File: config.mk
export PLATFORM = asap7
export DESIGN_NAME = nibble_stim_gen
export DESIGN_NICKNAME = d
export VERILOG_FILES = /design/src/rtl/nibble_pkg.sv /design/src/rtl/nibble_lfsr.sv /design/src/rtl/nibble_stim_gen.sv
export SDC_FILE = /design/constraint.sdc
export NUM_CORES = 1
export LEC_CHECK = 0
export CORE_MARGIN = 0.75
export CORE_UTILIZATION = 40
export CORNER = TC
export CTS_BUF_LIST = BUFx16f_ASAP7_75t_R
export CTS_CLUSTER_DIAMETER = 8
export DETAILED_ROUTE_END_ITERATION = 8
export DONT_BUFFER_PORTS = 1
export PLACE_DENSITY_LB_ADDON = 0.25
export SLEW_MARGIN = 20
export SYNTH_ARGS = -nofsm -noshare
export SYNTH_HDL_FRONTEND = slang
export SYNTH_HIERARCHICAL = 1
export SYNTH_MINIMUM_KEEP_SIZE = 0
export SYNTH_SLANG_ARGS = --single-unit
File: constraint.sdc
# times in ps, capacitances in fF
create_clock -name CLK -period 310 [get_ports CLK]
set_clock_uncertainty 20 [all_clocks]
set_input_delay 62 -clock CLK [delete_from_list [all_inputs] [get_ports CLK]]
set_output_delay 62 -clock CLK [all_outputs]
set_load 2 [all_outputs]
File: src/rtl/nibble_pkg.sv
// rtl/nibble_pkg.sv - shared constants and state encoding for the nibble stimulus generator
package nibble_pkg;

  localparam int NIBBLE_W = 5;

  // Default LFSR start value and Galois tap mask (x^5+x^3+1, right-shifting form)
  localparam logic [NIBBLE_W-1:0] LFSR_SEED_DEF = 5'h15;
  localparam logic [NIBBLE_W-1:0] LFSR_TAPS_DEF = 5'h14;

  typedef enum logic [2:0] {
    S_IDLE   = 3'd0,
    S_WALK   = 3'd1,
    S_RANDOM = 3'd2,
    S_FLUSH  = 3'd3,
    S_DONE   = 3'd4
  } stim_state_e;

endpackage

File: src/rtl/nibble_lfsr.sv
// rtl/nibble_lfsr.sv - Galois right-shift LFSR; q is the word to issue next
module nibble_lfsr
  import nibble_pkg::*;
#(
  parameter int               WIDTH = NIBBLE_W,
  parameter logic [WIDTH-1:0] TAPS  = LFSR_TAPS_DEF,
  parameter logic [WIDTH-1:0] SEED  = LFSR_SEED_DEF
) (
  input  logic             clk,
  input  logic             rst_n,
  input  logic             load,
  input  logic             step,
  output logic [WIDTH-1:0] q
);

  // An all-zero state would lock the register, so a zero seed becomes 1
  localparam logic [WIDTH-1:0] SEED_EFF = (SEED == '0) ? WIDTH'(1) : SEED;

  // Reload on reset or load, otherwise advance one state per step
  always_ff @(posedge clk or negedge rst_n) begin
    if (!rst_n) begin
      q <= SEED_EFF;
    end else if (load) begin
      q <= SEED_EFF;
    end else if (step) begin
      q <= q[0] ? ((q >> 1) ^ TAPS) : (q >> 1);
    end
  end

endmodule

File: src/rtl/nibble_stim_gen.sv
// rtl/nibble_stim_gen.sv - walk/LFSR/flush stimulus generator with mismatch tally; NIBBLE_STIM_STALL_EN adds RANDOM bubbles
module nibble_stim_gen
  import nibble_pkg::*;
#(
  parameter int               WIDTH        = NIBBLE_W,
  parameter int               NUM_RANDOM   = 32,
  parameter logic [WIDTH-1:0] LFSR_SEED    = LFSR_SEED_DEF,
  parameter logic [WIDTH-1:0] LFSR_TAPS    = LFSR_TAPS_DEF,
  parameter int               FLUSH_CYCLES = 4,
  parameter int               ERR_W        = 8
) (
  input  logic             CLK,
  input  logic             RESET_L,
  input  logic             START,
  input  logic             CHECK_OK,
  output logic [WIDTH-1:0] DATA_IN,
  output logic             VALID_IN,
  output logic             BUSY,
  output logic             DONE,
  output logic             PASS,
  output logic [ERR_W-1:0] ERR_COUNT
);

  localparam int               IDX_W      = 8;
  localparam logic [IDX_W-1:0] WALK_LAST  = IDX_W'(WIDTH - 1);
  localparam logic [IDX_W-1:0] RAND_LAST  = IDX_W'(NUM_RANDOM - 1);
  localparam logic [IDX_W-1:0] FLUSH_LAST = IDX_W'(FLUSH_CYCLES - 1);
  localparam logic [WIDTH-1:0] ONE        = WIDTH'(1);
  localparam logic [ERR_W-1:0] ERR_MAX    = '1;

  stim_state_e      state_q;
  logic [IDX_W-1:0] idx_q;
  logic [WIDTH-1:0] data_q;
  logic             valid_q;
  logic             busy_q;
  logic             done_q;
  logic             pass_q;
  logic [ERR_W-1:0] err_q;
  logic [ERR_W-1:0] err_d;
  logic [WIDTH-1:0] lfsr_word;
  logic             lfsr_step;
  logic             bubble_next;

`ifdef NIBBLE_STIM_STALL_EN
  logic [1:0]       ph_q;
`endif

  nibble_lfsr #(
    .WIDTH (WIDTH),
    .TAPS  (LFSR_TAPS),
    .SEED  (LFSR_SEED)
  ) u_lfsr (
    .clk   (CLK),
    .rst_n (RESET_L),
    .load  (1'b0),
    .step  (lfsr_step),
    .q     (lfsr_word)
  );

  // Saturating mismatch tally; only cycles that show BUSY are counted
  always_comb begin
    err_d = err_q;
    if (busy_q && !CHECK_OK && (err_q != ERR_MAX)) begin
      err_d = err_q + 1'b1;
    end
  end

  // Decide whether the next displayed cycle consumes an LFSR word
  always_comb begin
    bubble_next = 1'b0;
`ifdef NIBBLE_STIM_STALL_EN
    bubble_next = (ph_q == 2'd2);
`endif
    lfsr_step = 1'b0;
    case (state_q)
      S_WALK:   lfsr_step = (idx_q == WALK_LAST);
      S_RANDOM: lfsr_step = (idx_q != RAND_LAST) && !bubble_next;
      default:  lfsr_step = 1'b0;
    endcase
  end

  // Sequencer: state, counters and all outputs register together so each
  // state's outputs appear on the cycle after its entry edge
  always_ff @(posedge CLK or negedge RESET_L) begin
    if (!RESET_L) begin
      state_q <= S_IDLE;
      idx_q   <= '0;
      data_q  <= '0;
      valid_q <= 1'b0;
      busy_q  <= 1'b0;
      done_q  <= 1'b0;
      pass_q  <= 1'b0;
      err_q   <= '0;
`ifdef NIBBLE_STIM_STALL_EN
      ph_q    <= '0;
`endif
    end else begin
      err_q <= err_d;
      case (state_q)
        S_IDLE, S_DONE: begin
          if (START) begin
            state_q <= S_WALK;
            idx_q   <= '0;
            data_q  <= ONE;
            valid_q <= 1'b1;
            busy_q  <= 1'b1;
            done_q  <= 1'b0;
            pass_q  <= 1'b0;
            err_q   <= '0;
          end
        end
        S_WALK: begin
          if (idx_q == WALK_LAST) begin
            state_q <= S_RANDOM;
            idx_q   <= '0;
            data_q  <= lfsr_word;
            valid_q <= 1'b1;
`ifdef NIBBLE_STIM_STALL_EN
            ph_q    <= '0;
`endif
          end else begin
            idx_q  <= idx_q + 1'b1;
            data_q <= ONE << (idx_q + 1'b1);
          end
        end
        S_RANDOM: begin
          // idx_q is the index of the last word issued; a bubble never follows the final word
          if (idx_q == RAND_LAST) begin
            state_q <= S_FLUSH;
            idx_q   <= '0;
            data_q  <= '0;
            valid_q <= 1'b0;
          end else if (bubble_next) begin
            data_q  <= '0;
            valid_q <= 1'b0;
          end else begin
            idx_q   <= idx_q + 1'b1;
            data_q  <= lfsr_word;
            valid_q <= 1'b1;
          end
`ifdef NIBBLE_STIM_STALL_EN
          ph_q <= ph_q + 2'd1;
`endif
        end
        S_FLUSH: begin
          if (idx_q == FLUSH_LAST) begin
            state_q <= S_DONE;
            busy_q  <= 1'b0;
            done_q  <= 1'b1;
            pass_q  <= (err_d == '0);
          end else begin
            idx_q <= idx_q + 1'b1;
          end
        end
        default: begin
          state_q <= S_IDLE;
        end
      endcase
    end
  end

  assign DATA_IN   = data_q;
  assign VALID_IN  = valid_q;
  assign BUSY      = busy_q;
  assign DONE      = done_q;
  assign PASS      = pass_q;
  assign ERR_COUNT = err_q;

endmodule

### After elaboration in Yosys (flattened, before gate mapping)

Index checks and enable logic that the tools add are counted.
Widths: inputs -> output; s select.

* logic and storage cells: 71
* register bits: 33
* output and inout port bits: 17
* input port bits: 4

* shift operators: 1
* bitwise logic cells: 1
* reduce and logical (&&, ||, !) cells: 14
* multiplexer cells: 30
* $add $sub $neg: 2
* equal/unequal tests: 14

Operators by type and width (number)
* $mux 8: 7
* $pmux 8 s4: 1
* $mux 5: 4
* $add 8x1->8 const B: 2
* $pmux 5 s3: 1
* $mux 3: 4
* $pmux 3 s4: 1
* $ne 2x2->1 const B: 5
* $reduce_and 3->1: 3
* $eq 8x2->1 const B: 1
* $eq 8x3->1 const B: 1
* $eq 8x5->1 const B: 1
* $logic_not 8->1: 1
* $ne 8x5->1 const B: 1
* $ne 8x8->1 const B: 1
* $pmux 1 s2: 4
* $shl 1x8->5 const A: 1
* $mux 1: 7
* $eq 3x2->1 const B: 2
* $reduce_and 4->1: 1
* $reduce_bool 4->1: 1
* $eq 3x1->1 const B: 1
* $eq 3x3->1 const B: 1
* $logic_not 3->1: 1
* other kinds (8): 9

### Depth between registers and ports, before layout

Gate-level depths: netlist of run 1.

* depth in word-level cells: 7
* depth in mapped cells: 9
* mapped depth without buffers: 6

### Modules after synthesis

Netlist of run 1, hierarchy kept.

Modules (own cells, without submodules)
* nibble_stim_gen: cells each 192, area an instance 26.040 um^2, sequential area each 10.614 um^2, instances 1
* nibble_lfsr: cells each 28, area an instance 3.951 um^2, sequential area each 1.895 um^2, instances 1

### Worst setup path before layout of run 1

OpenSTA, ideal clock, no wires.

* path type: register to register
* from: register idx_q[2]
* to: register u_lfsr.q[0]
* stages on the path, launching flop included: 10
* data required time: 270.7 ps
* period minus slack after synthesis: 352.5 ps
* arrival time: 313.2 ps
* library setup time: 19.3 ps
* path slack: -42.5 ps
* buffers on the path: 3
* cells stage by stage: DFFASRHQNx1 -> BUFx6f -> OR5x1 -> OR4x1 -> AO22x2 -> BUFx6f -> BUFx6f -> AND2x4 -> AO21x1 -> NAND2x1

* longest elaborated chain between the ends: 2
* elaborated cells between the ends (all ways): 3
* classes of those cells: eq/ne (2); mux (1)

RTL lines
* start, declared: RTL line nibble_stim_gen.sv:32 `logic [IDX_W-1:0] idx_q;`
* start signal, assigned: RTL line nibble_stim_gen.sv:122 `idx_q <= idx_q + 1'b1;`
* start signal, assigned: RTL line nibble_stim_gen.sv:137 `idx_q <= idx_q + 1'b1;`
* start signal, assigned: RTL line nibble_stim_gen.sv:152 `idx_q <= idx_q + 1'b1;`
* $ne 8x5->1 / $eq 8x3->1 (equally long branches): RTL line nibble_stim_gen.sv:77, nibble_stim_gen.sv:76
* $pmux 1 s2 (*): RTL line nibble_stim_gen.sv:75 `case (state_q)`
* via lfsr_step: RTL line nibble_stim_gen.sv:41 `logic lfsr_step;`
* end signal, assigned: RTL line nibble_lfsr.sv:26 `q <= q[0] ? ((q >> 1) ^ TAPS) : (q >> 1);`
* end, declared: RTL line nibble_lfsr.sv:13 `output logic [WIDTH-1:0] q`

The timed path passes the listed nets; every way through them passes the cells marked *.
A chain may end at the register's enable or synchronous reset.

### Worst setup path in the final report of run 1

* from: register idx_q[6]
* to: register pass_q (netlist: PASS)

* longest elaborated chain between the ends: 3

RTL lines
* $eq 8x2->1: RTL line nibble_stim_gen.sv:146 `if (idx_q == FLUSH_LAST) begin`
* $ne 2x2->1 (no line)
* $reduce_and 3->1 (no line)
* end signal, assigned: RTL line nibble_stim_gen.sv:150 `pass_q <= (err_d == '0);`
* end, declared: RTL line nibble_stim_gen.sv:37 `logic pass_q;`

Every way passes these cells.

==> results.sh, run 1 <==
export IMPL_clk_pin_slew_ps=11
export IMPL_drtIter0Drc=65
export IMPL_num_antenna_cells=0
export IMPL_max_freq_mhz=3286
export IMPL_endpoint_kind="flip-flop"
export IMPL_wl_per_cell_um=1.668
export IMPL_die_w_um=10.16
export IMPL_seq_power_share=0.277
export IMPL_yosys_area_share_xor_xnor=0.03792
export IMPL_final_layout_size_suffix_gt1_frac=0.2811
export IMPL_fp_dieArea_um2=103.2
export IMPL_synth_simple_area_share=0.2742
export IMPL_die_h_um=10.16
export IMPL_cp_cell_sequence="AND5x1 > AND5x2 > NAND3x1 > OR5x1 > NAND2x1"
export IMPL_cts_buffers=5
export IMPL_vias=2185
export IMPL_syn_avg_cell_area_um2=0.1363
export IMPL_slew_headroom=0.5362
export IMPL_arrival_ps=304
export IMPL_start_kind="flip-flop"
export IMPL_setup_viol=0
export IMPL_antenna_left=0
export IMPL_combinationalPowerShare=0.511
export IMPL_wl_m4_um=51
export IMPL_routed_wl_m3_um=264
export IMPL_rsz0062_at_grt="yes"
export IMPL_grtUsageTotal=0.07129
export IMPL_drt_wl_total_um=572
export IMPL_gp_congestion=0.5750
export IMPL_viasPerCell=6.370
export IMPL_dp_hpwl_um=428.4
export IMPL_wl_m2_um=239
export IMPL_yosysSeqAreaShare=0.4171
export IMPL_grt_pass1_vias=1933
export IMPL_initial_core_util=0.4147
export IMPL_critPathMaxFanout=5
export IMPL_slew_viol_final=0
export IMPL_synth_seq_cells=33
export IMPL_clock_latency_ps=40
export IMPL_grt_overflow=0
export IMPL_htree_levels=2
export IMPL_hold_violations=0
export IMPL_drc=0
export IMPL_criticalPathCategory="reg -> reg"
export IMPL_fin_util=0.5107
export IMPL_crit_buf_inv=0
export IMPL_cp_slowest_stage_delay_ps=71
export IMPL_hold_class="in -> async"
export IMPL_synthAdderAreaFrac=0
export IMPL_core_um2=72.32
export IMPL_intPower_mw=0.4885
export IMPL_cap_viol_max_count=0
export IMPL_root_buffer="BUFx16f"
export IMPL_path_delay_family="simple AND/OR/NAND/NOR gates"
export IMPL_syn_to_final_growth_pct=23.14
export IMPL_clock_sinks=33
export IMPL_fin_nets=284
export IMPL_p_leak_nw=28.85
export IMPL_p_per_area_nw_per_um2=21640
export IMPL_ys_types=35
export IMPL_period_needed_ps=304.3
export IMPL_ys_warn_count=33
export IMPL_ir_worst_vdd_uv=4777
export IMPL_syn_cell_area_um2=29.99
export IMPL_synth_compound_area_frac=0.1765
export IMPL_tightest_slew_ps=148.4
export IMPL_grt_pass1_wl_um=911
export IMPL_grt_start_max_net_pins=34
export IMPL_ios=21
export IMPL_min_period_over_period=0.9815
export IMPL_clock_path_buffers=2
export IMPL_switching_power_mw=0.3105
export IMPL_rows=31
export IMPL_synth_cells=220
export IMPL_io_buffers=0
export IMPL_power_switching_share=0.3886
export IMPL_first_pass_iters=3
export IMPL_outcome="complete, no violations"
export IMPL_crit_slowest_cell="DFFASRHQNx1"
export IMPL_pwr_share_clk=0.211
export IMPL_cp_required_ps=310
export IMPL_cts_tree="done"
export IMPL_p_total_mw=0.7991
export IMPL_synth_comb_area_leader="simple AND/OR/NAND/NOR gates"
-- sequential cells by signal, summed over array words and instances (netlist names) --
| signal | count |
|---|---|
| PASS | 1 |
| u_lfsr/q | 5 |
| DATA_IN | 5 |
| DONE | 1 |
| BUSY | 1 |
| VALID_IN | 1 |
| state_q | 3 |
| ERR_COUNT | 8 |
| idx_q | 8 |
-- routing by layer --
| metal | global-route usage | vias to the layer above | part of all wire |
|---|---|---|---|
| M1 | - | 846 | - |
| M2 | 0.1697 | 1218 | 0.42 |
| M3 | 0.1311 | 105 | 0.46 |
| M4 | 0.02904 | 16 | 0.089 |
| M5 | 0.02145 | 0 | 0.030 |
| M6 | 0 | 0 | 0 |
| M7 | 0 | - | 0 |
-- Yosys cell counts --
cell type     n  area (µm²)
INVx1        37       1.618
DFFASRHQNx1  33       12.51
NOR3x1        2      0.3208
XOR2x1        1      0.1750
BUFx6f        4      0.5832
OR5x1         5      0.5832
NAND2x1      14       1.225
OR3x1        12       1.050
TIEHIx1       2     0.08748
NOR2x1        5      0.4374
AO22x2        1      0.1458
AND2x4        3      0.4374
NAND3x1       2      0.3208
AOI211x1      1      0.1750
AO21x2        4      0.4082
OAI22x1       2      0.2916
AO21x1        6      0.5249
XNOR2x2       5      0.8019
AND5x1        1      0.1166
OA211x2       4      0.4666
OR2x2         5      0.4374
BUFx2         6      0.4374
XOR2x2        1      0.1604
OA21x2        9      0.9185
AND5x2        1      0.2916
OR4x1        10       1.021
INVx2         1     0.05832
OAI21x1       7      0.8165
AOI21x1       3      0.3499
AND4x1        4      0.4082
AO32x1        8      0.9331
AND2x2        8      0.6998
AND3x1       10      0.8748
AO22x1        2      0.2624
TIELOx1       1     0.04374
-- kinds of logic after synthesis --
family | count (synthesis)
AO/OA/AOI/OAI | 47
XOR/XNOR | 7
buffers and inverters | 48
flip-flops | 33
other | 3
AND/OR/NAND/NOR | 82
-- through the flow --
stage	setup slack [ps]	hold WS (ps)	setup TNS (ps)	std cells	instance area [µm²]
6_report	5.721	28.90	0	343	36.93
5_1_grt	-1.511	32.72	-1.888	343	36.93
3_3_place_gp	3.175	17.62	0	331	34.67
4_1_cts	4.826	31.00	0	342	36.80
3_5_place_dp	-1.070	17.73	-1.070	331	34.67
2_1_floorplan	-39.06	15.33	-226.9	253	31.61
-- power by group through the flow --
| stage | clock network [mW] | logic, mW | registers [mW] |
|---|---|---|---|
| 4_1_cts | 0.170 | 0.403 | 0.222 |
| 6_report | 0.169 | 0.409 | 0.222 |
| 3_5_place_dp | 0 | 0.396 | 0.223 |
| 3_3_place_gp | 0 | 0.396 | 0.224 |
| 5_1_grt | 0.175 | 0.427 | 0.225 |
| 2_1_floorplan | 0 | 0.349 | 0.214 |
-- final timing paths --
kind	from	to	slack, ps	cells after the start
max	idx_q[6]	PASS	6	5
min	RESET_L	DATA_IN[3]	29	1
max reg2reg	idx_q[6]	PASS	6	5
min reg2reg	PASS	PASS	51	2
max in group asynchronous	RESET_L	u_lfsr/q[2]	177	1
min in group CLK	START	ERR_COUNT[7]	46	3
-- layout make-up --
class | count | area [µm²]
tie cells | 36 | 1.575
well taps | 62 | 1.808
inverters | 38 | 1.677
clock inverters | 3 | 0.1750
multi-input cells | 138 | 14.97
flip-flops and latches | 33 | 12.51
fillers | 379 | 35.39
repair buffers | 28 | 2.610
clock buffers | 5 | 1.604
-- worst reg2reg max path: stages (launching register included) --
cell         delay, ps
DFFASRHQNx1         71
AND5x1              63
AND5x2              52
NAND3x1             15
OR5x1               50
NAND2x1             13
-- what timing repair did --
action	4_1_cts	5_1_grt
hold buffers	1	0
resized for setup	0	1
hold endpoints to repair	33	0
cloned	1	1
setup endpoints to repair	3	3
setup buffers	1	0
pin swaps	2	3
-- placed cells by master (no fill, tap or decap), drive strengths merged, types with 5 or more instances in the layout --
cell / synthesis / routed
OA21: 9 / 9
AND2: 11 / 11
NOR2: 5 / 5
OR4: 10 / 10
OR2: 5 / 5
OR5: 5 / 5
INV: 38 / 41
XNOR2: 5 / 5
NAND2: 14 / 14
AO21: 10 / 10
OAI21: 7 / 7
DFFASRHQN: 33 / 33
AO32: 8 / 8
OR3: 12 / 12
TIEHI: 2 / 33
AND3: 10 / 10
BUF: 10 / 33
Power figures use the tool's default switching activity.
==> run 2: changes to the inputs <==
CORE_UTILIZATION = 55   (was 40)
==> run 2 against run 1 <==
The run now ends with negative setup slack unresolved; critical path depth grew 1; setup slack lost 7.9 ps; global-route usage grew 2.4 points; highest routed layer unchanged.
==> results.sh, run 2 (synthesized netlist as in run 1, its figures left out) <==
export IMPL_arrival_ps=313
export IMPL_grt_start_max_net_pins=34
export IMPL_final_layout_size_suffix_gt1_frac=0.2760
export IMPL_gp_congestion=0.5761
export IMPL_fin_util=0.6819
export IMPL_num_antenna_cells=0
export IMPL_drc=0
export IMPL_seq_power_share=0.274
export IMPL_ios=21
export IMPL_hold_class="in -> async"
export IMPL_p_total_mw=0.8040
export IMPL_rows=27
export IMPL_cp_required_ps=310
export IMPL_p_leak_nw=28.45
export IMPL_max_freq_mhz=3204
export IMPL_cap_viol_max_count=0
export IMPL_tightest_slew_ps=144.7
export IMPL_clock_latency_ps=40
export IMPL_min_period_over_period=1.007
export IMPL_grt_overflow=0
export IMPL_cp_cell_sequence="OR5x1 > OR4x1 > AO22x2 > AND2x4 > AO21x1 > NAND2x1"
export IMPL_rsz0062_at_grt="yes"
export IMPL_viasPerCell=6.673
export IMPL_slew_viol_final=0
export IMPL_wl_per_cell_um=1.730
export IMPL_io_buffers=0
export IMPL_grt_pass1_wl_um=941
export IMPL_period_needed_ps=312.1
export IMPL_ir_worst_vdd_uv=5349
export IMPL_intPower_mw=0.4922
export IMPL_endpoint_kind="flip-flop"
export IMPL_wl_m4_um=57
export IMPL_final_common_cell="INVx1"
export IMPL_dp_hpwl_um=426.7
export IMPL_wl_m2_um=227
export IMPL_setup_viol=2
export IMPL_syn_to_final_growth_pct=21.73
export IMPL_fin_nets=282
export IMPL_drtIter0Drc=76
export IMPL_crit_slowest_cell="DFFASRHQNx1"
export IMPL_outcome="complete, but fails checks"
export IMPL_cts_buffers=5
export IMPL_antenna_left=0
export IMPL_cp_num_cells=6
export IMPL_crit_buf_inv=0
export IMPL_vias=2222
export IMPL_switching_power_mw=0.3118
export IMPL_pre_cts_slack_ps=-5.701
export IMPL_drt_wl_total_um=576
export IMPL_p_per_area_nw_per_um2=22020
export IMPL_htree_levels=2
export IMPL_holdWs_ps=29.63
export IMPL_clock_path_buffers=2
export IMPL_setup_slack_ps=-2.139
export IMPL_power_switching_share=0.3878
export IMPL_routed_wl_m3_um=274
export IMPL_r2r_start="idx_q[1]"
export IMPL_cts_resized_gates=0
export IMPL_ff2ff_setup_slack_ps=-2
export IMPL_start_kind="flip-flop"
export IMPL_die_w_um=8.884
export IMPL_clk_pin_slew_ps=9
export IMPL_hold_violations=0
export IMPL_path_delay_family="simple AND/OR/NAND/NOR gates"
export IMPL_first_pass_iters=3
export IMPL_criticalPathCategory="reg -> reg"
export IMPL_combinationalPowerShare=0.518
export IMPL_die_h_um=8.884
export IMPL_grtUsageTotal=0.09544
export IMPL_cts_tree="done"
export IMPL_root_buffer="BUFx16f"
export IMPL_rr_endpoint="u_lfsr/q[0]"
export IMPL_grt_pass1_vias=1978
export IMPL_initial_core_util=0.5602
export IMPL_clock_sinks=33
export IMPL_violations="negative setup slack"
export IMPL_slew_headroom=0.5477
export IMPL_reg2regPathDepth=6
export IMPL_fp_dieArea_um2=78.93
export IMPL_final_cell_mix="37 x INVx1, 33 x DFFASRHQNx1, 33 x TIEHIx1"
export IMPL_critPathMaxFanout=7
export IMPL_pwr_share_clk=0.207
export IMPL_core_um2=53.54
export IMPL_cp_slowest_stage_delay_ps=69
==> run 2: cell count changes in the layout (fill, tap and decap cells not counted), sizes merged <==
cell and change:
BUF -2
==> run 2: repair_timing <==
action | CTS | global route
setup buffers | 0 | 3
cloned | 1 | 1
endpoints found under the setup margin | 8 | 10
hold buffers | 1 | 0
pin swaps | 2 | 3
hold endpoints to repair | 33 | 0
==> run 2: power by group through the flow <==
stage                     sequential, mW  combinational (mW)  clock [mW]
after floorplan                    0.214               0.349           0
after global placement             0.224               0.390           0
after detailed placement           0.226               0.391           0
after CTS                          0.224               0.398       0.168
after global routing               0.224               0.438       0.172
final                              0.221               0.417       0.167
==> run 2: stage by stage <==
stage	std cells	area (µm²)	TNS, ps
floorplan	253	31.61	-226.9
global route	333	36.51	-22.43
detailed placement	319	34.09	-11.37
finish	333	36.51	-3.477
global placement	319	34.09	-0.2597
CTS	329	36.07	0
==> run 2: worst max path at each step <==
stage | slack, ps | endpoint | from
finish | -2 | u_lfsr/q[0] | idx_q[1]
global route | -6 | u_lfsr/q[4] | idx_q[1]
CTS | 1 | u_lfsr/q[0] | idx_q[1]
detailed placement | -6 | u_lfsr/q[0] | idx_q[1]
global placement | -0.3 | u_lfsr/q[0] | idx_q[1]
floorplan | -39 | u_lfsr/q[0] | idx_q[1]
==> run 2: layout make-up <==
cell class | count | area, µm²
inverters | 38 | 1.677
clock inverters | 3 | 0.1750
well taps | 54 | 1.575
clock buffers | 5 | 1.604
fillers | 291 | 17.03
flip-flops and latches | 33 | 12.51
tie cells | 36 | 1.575
multi-input cells | 138 | 14.96
repair buffers | 26 | 2.435
==> run 2: metal layers <==
metal / track usage / up-vias / share of wire
M1: - / 842 / -
M6: 0 / 0 / 0
M4: 0.02276 / 19 / 0.099
M2: 0.2418 / 1227 / 0.39
M5: 0.02553 / 0 / 0.030
M7: 0 / - / 0
M3: 0.1787 / 134 / 0.48
==> run 2: worst reg2reg max path: stages (launching register included) <==
cell and delay, ps:
DFFASRHQNx1 69, OR5x1 50, OR4x1 53, AO22x2 43
AND2x4 24, AO21x1 23, NAND2x1 11
==> run 3: changes to the inputs <==
ABC_AREA = 1   (was default)
CAP_MARGIN = 20   (was default)
CORE_UTILIZATION = 30   (was 55)
==> run 3 against run 2 <==
The run now ends clean; combinational power increased by 27%; synthesized cell count increased by 5.0%; setup slack improved by 14 ps; cell count increased by 9.3%; wire length decreased by 5.4%; clock-buffer cell count unchanged; first-iteration DRC count decreased by 61%; sequential power increased by 5%; register-to-register slack improved by 14 ps; non-clock buffer count unchanged; largest power group unchanged.
==> results.sh, run 3 <==
export IMPL_ys_warn_count=33
export IMPL_antenna_left=0
export IMPL_synth_cells=231
export IMPL_outcome="complete, no violations"
export IMPL_netlist_area_leader_share=0.3914
export IMPL_slew_headroom=0.5286
export IMPL_switching_power_mw=0.4211
export IMPL_grt_start_max_net_pins=34
export IMPL_synth_commonest_cells="33 x DFFASRHQNx1, 33 x INVx1, 25 x NAND2x1, 19 x AOI21x1, 17 x NOR2x1"
export IMPL_combinationalPowerShare=0.569
export IMPL_cp_required_ps=311
export IMPL_synth_area_leaders="DFFASRHQNx1 39%, AOI21x1 6.9%, NAND2x1 6.8%"
export IMPL_first_pass_iters=2
export IMPL_power_switching_share=0.4515
export IMPL_ir_worst_vdd_uv=5696
export IMPL_cts_tree="done"
export IMPL_drc=0
export IMPL_fp_dieArea_um2=139.7
export IMPL_gp_congestion=0.5229
export IMPL_final_common_cell="INVx1"
export IMPL_wl_m4_um=25
export IMPL_clk_pin_slew_ps=11
export IMPL_synth_area_leader_cell="DFFASRHQNx1"
export IMPL_pre_cts_slack_ps=8.853
export IMPL_async_flop_share=1.000
export IMPL_start_kind="flip-flop"
export IMPL_ys_flop_type="DFFASRHQNx1"
export IMPL_cts_buffers=5
export IMPL_cap_viol_max_count=0
export IMPL_p_per_area_nw_per_um2=24120
export IMPL_final_layout_size_suffix_gt1_frac=0.2604
export IMPL_routed_wl_m3_um=279
export IMPL_syn_to_final_growth_pct=20.99
export IMPL_period_needed_ps=297.7
export IMPL_instances_no_fill=364
export IMPL_critPathMaxFanout=5
export IMPL_endpoint_kind="flip-flop"
export IMPL_max_freq_mhz=3359
export IMPL_final_cell_mix="34 x INVx1, 33 x DFFASRHQNx1, 33 x TIEHIx1"
export IMPL_clock_sinks=33
export IMPL_syn_cell_area_um2=31.96
export IMPL_holdWs_ps=29.56
export IMPL_htree_levels=2
export IMPL_vias=1996
export IMPL_root_buffer="BUFx16f"
export IMPL_fin_nets=291
export IMPL_rsz0062_at_grt="no"
export IMPL_intPower_mw=0.5115
export IMPL_grt_overflow=0
export IMPL_yosysSeqAreaShare=0.3914
export IMPL_hold_violations=0
export IMPL_hold_class="in -> async"
export IMPL_grt_pass1_vias=1909
export IMPL_die_h_um=11.82
export IMPL_setup_tns_final_ps=0
export IMPL_pwr_share_clk=0.182
export IMPL_numPlacedInstances=349
export IMPL_grt_pass1_wl_um=912
export IMPL_tightest_slew_ps=150.9
export IMPL_setup_slack_ps=12.33
export IMPL_num_antenna_cells=0
export IMPL_io_buffers=0
export IMPL_ios=21
export IMPL_dp_hpwl_um=434.7
export IMPL_wl_m2_um=229
export IMPL_core_um2=105.8
export IMPL_ys_types=33
export IMPL_clock_latency_ps=40
export IMPL_rows=38
export IMPL_arrival_ps=299
export IMPL_die_w_um=11.82
export IMPL_viasPerCell=5.484
export IMPL_drtIter0Drc=30
export IMPL_wl_per_cell_um=1.497
export IMPL_criticalPathCategory="reg -> reg"
export IMPL_min_period_over_period=0.9602
export IMPL_drt_wl_total_um=545
export IMPL_synth_seq_cells=33
export IMPL_fill_cells=537
export IMPL_setup_viol=0
export IMPL_syn_avg_cell_area_um2=0.1384
export IMPL_p_leak_nw=27.80
export IMPL_seq_power_share=0.249
export IMPL_grtUsageTotal=0.05219
export IMPL_initial_core_util=0.3020
export IMPL_clock_path_buffers=2
export IMPL_slew_viol_final=0
-- run 3: cell count changes after synthesis, moves of 5 or more --
cell	previous run	this run
NOR2x2	0	7
OA21x2	9	1
NOR2x1	5	17
AO32x1	8	0
OAI21x1	7	14
OR5x1	5	0
OR4x1	10	0
NAND2x1	14	25
AOI21x1	3	19
OR3x1	12	3
-- run 3: layout make-up --
type | count | area, µm² | share of cell area
Tie cell | 34 | 1.487 | 0.03846
Tap cell | 76 | 2.216 | 0.05732
Clock buffer | 5 | 1.604 | 0.04148
Clock inverter | 3 | 0.1750 | 0.004525
Timing Repair Buffer | 26 | 2.318 | 0.05995
Sequential cell | 33 | 12.51 | 0.3235
Multi-Input combinational cell | 149 | 16.61 | 0.4295
Inverter | 38 | 1.750 | 0.04525
-- run 3: kinds of logic (layout without fill, tap and decap cells) --
group                  after synthesis  in the layout  share of synthesized area
XOR/XNOR                             7              7                    0.03513
buffers and inverters               46             72                    0.08485
other                                3             34                   0.004106
AND/OR/NAND/NOR                     90             90                     0.2970
AO/OA/AOI/OAI                       52             52                     0.1875
flip-flops                          33             33                     0.3914
-- run 3: worst max-delay path, stage by stage, from the launching register on --
cell and delay, ps:
DFFASRHQNx1 68, BUFx3 34, NAND2x2 19, NOR2x1 18, AOI21x1 25, INVx3 14
NAND2x2 23, NOR2x2 21, NAND2x1 14, OA21x2 22
-- run 3: final timing paths --
path	startpoint	depth (start not counted)	end	slack, ps
setup / recovery	idx_q[0]	9	state_q[0]	12
hold / removal	RESET_L	1	idx_q[2]	30
setup reg to reg	idx_q[0]	9	state_q[0]	12
hold reg to reg	u_lfsr/q[1]	1	u_lfsr/q[1]	37
max in group asynchronous	RESET_L	1	u_lfsr/q[2]	172
min in group CLK	START	2	BUSY	31
-- run 3: power by group through the flow --
stage	logic, mW	clock network (mW)	registers [mW]
after CTS	0.519	0.172	0.233
after floorplan	0.457	0	0.231
after global routing	0.562	0.178	0.237
after global placement	0.517	0	0.234
final	0.531	0.169	0.232
after detailed placement	0.516	0	0.235
-- run 3: what timing repair did --
item                                    in CTS  in global routing
endpoints found under the setup margin       0                  2
hold buffers                                 1                  0
endpoints found under the hold margin       33                  0
gates resized for setup                      0                  2
setup buffers                                0                  6
-- run 3: layer usage --
metal / part of all wire / GRT usage
M7: 0 / 0
M6: 0 / 0
M5: 0.020 / 0.01417
M4: 0.046 / 0.01368
M3: 0.51 / 0.1059
M2: 0.42 / 0.1211
-- run 3: per-stage QoR --
step	total power, mW	utilization	cell area [µm²]
global route	0.9758	0.3654	38.67
global placement	0.7508	0.3424	36.23
CTS	0.9250	0.3599	38.08
floorplan	0.6873	-	33.32
finish	0.9327	0.3654	38.67
detailed placement	0.7504	0.3424	36.23
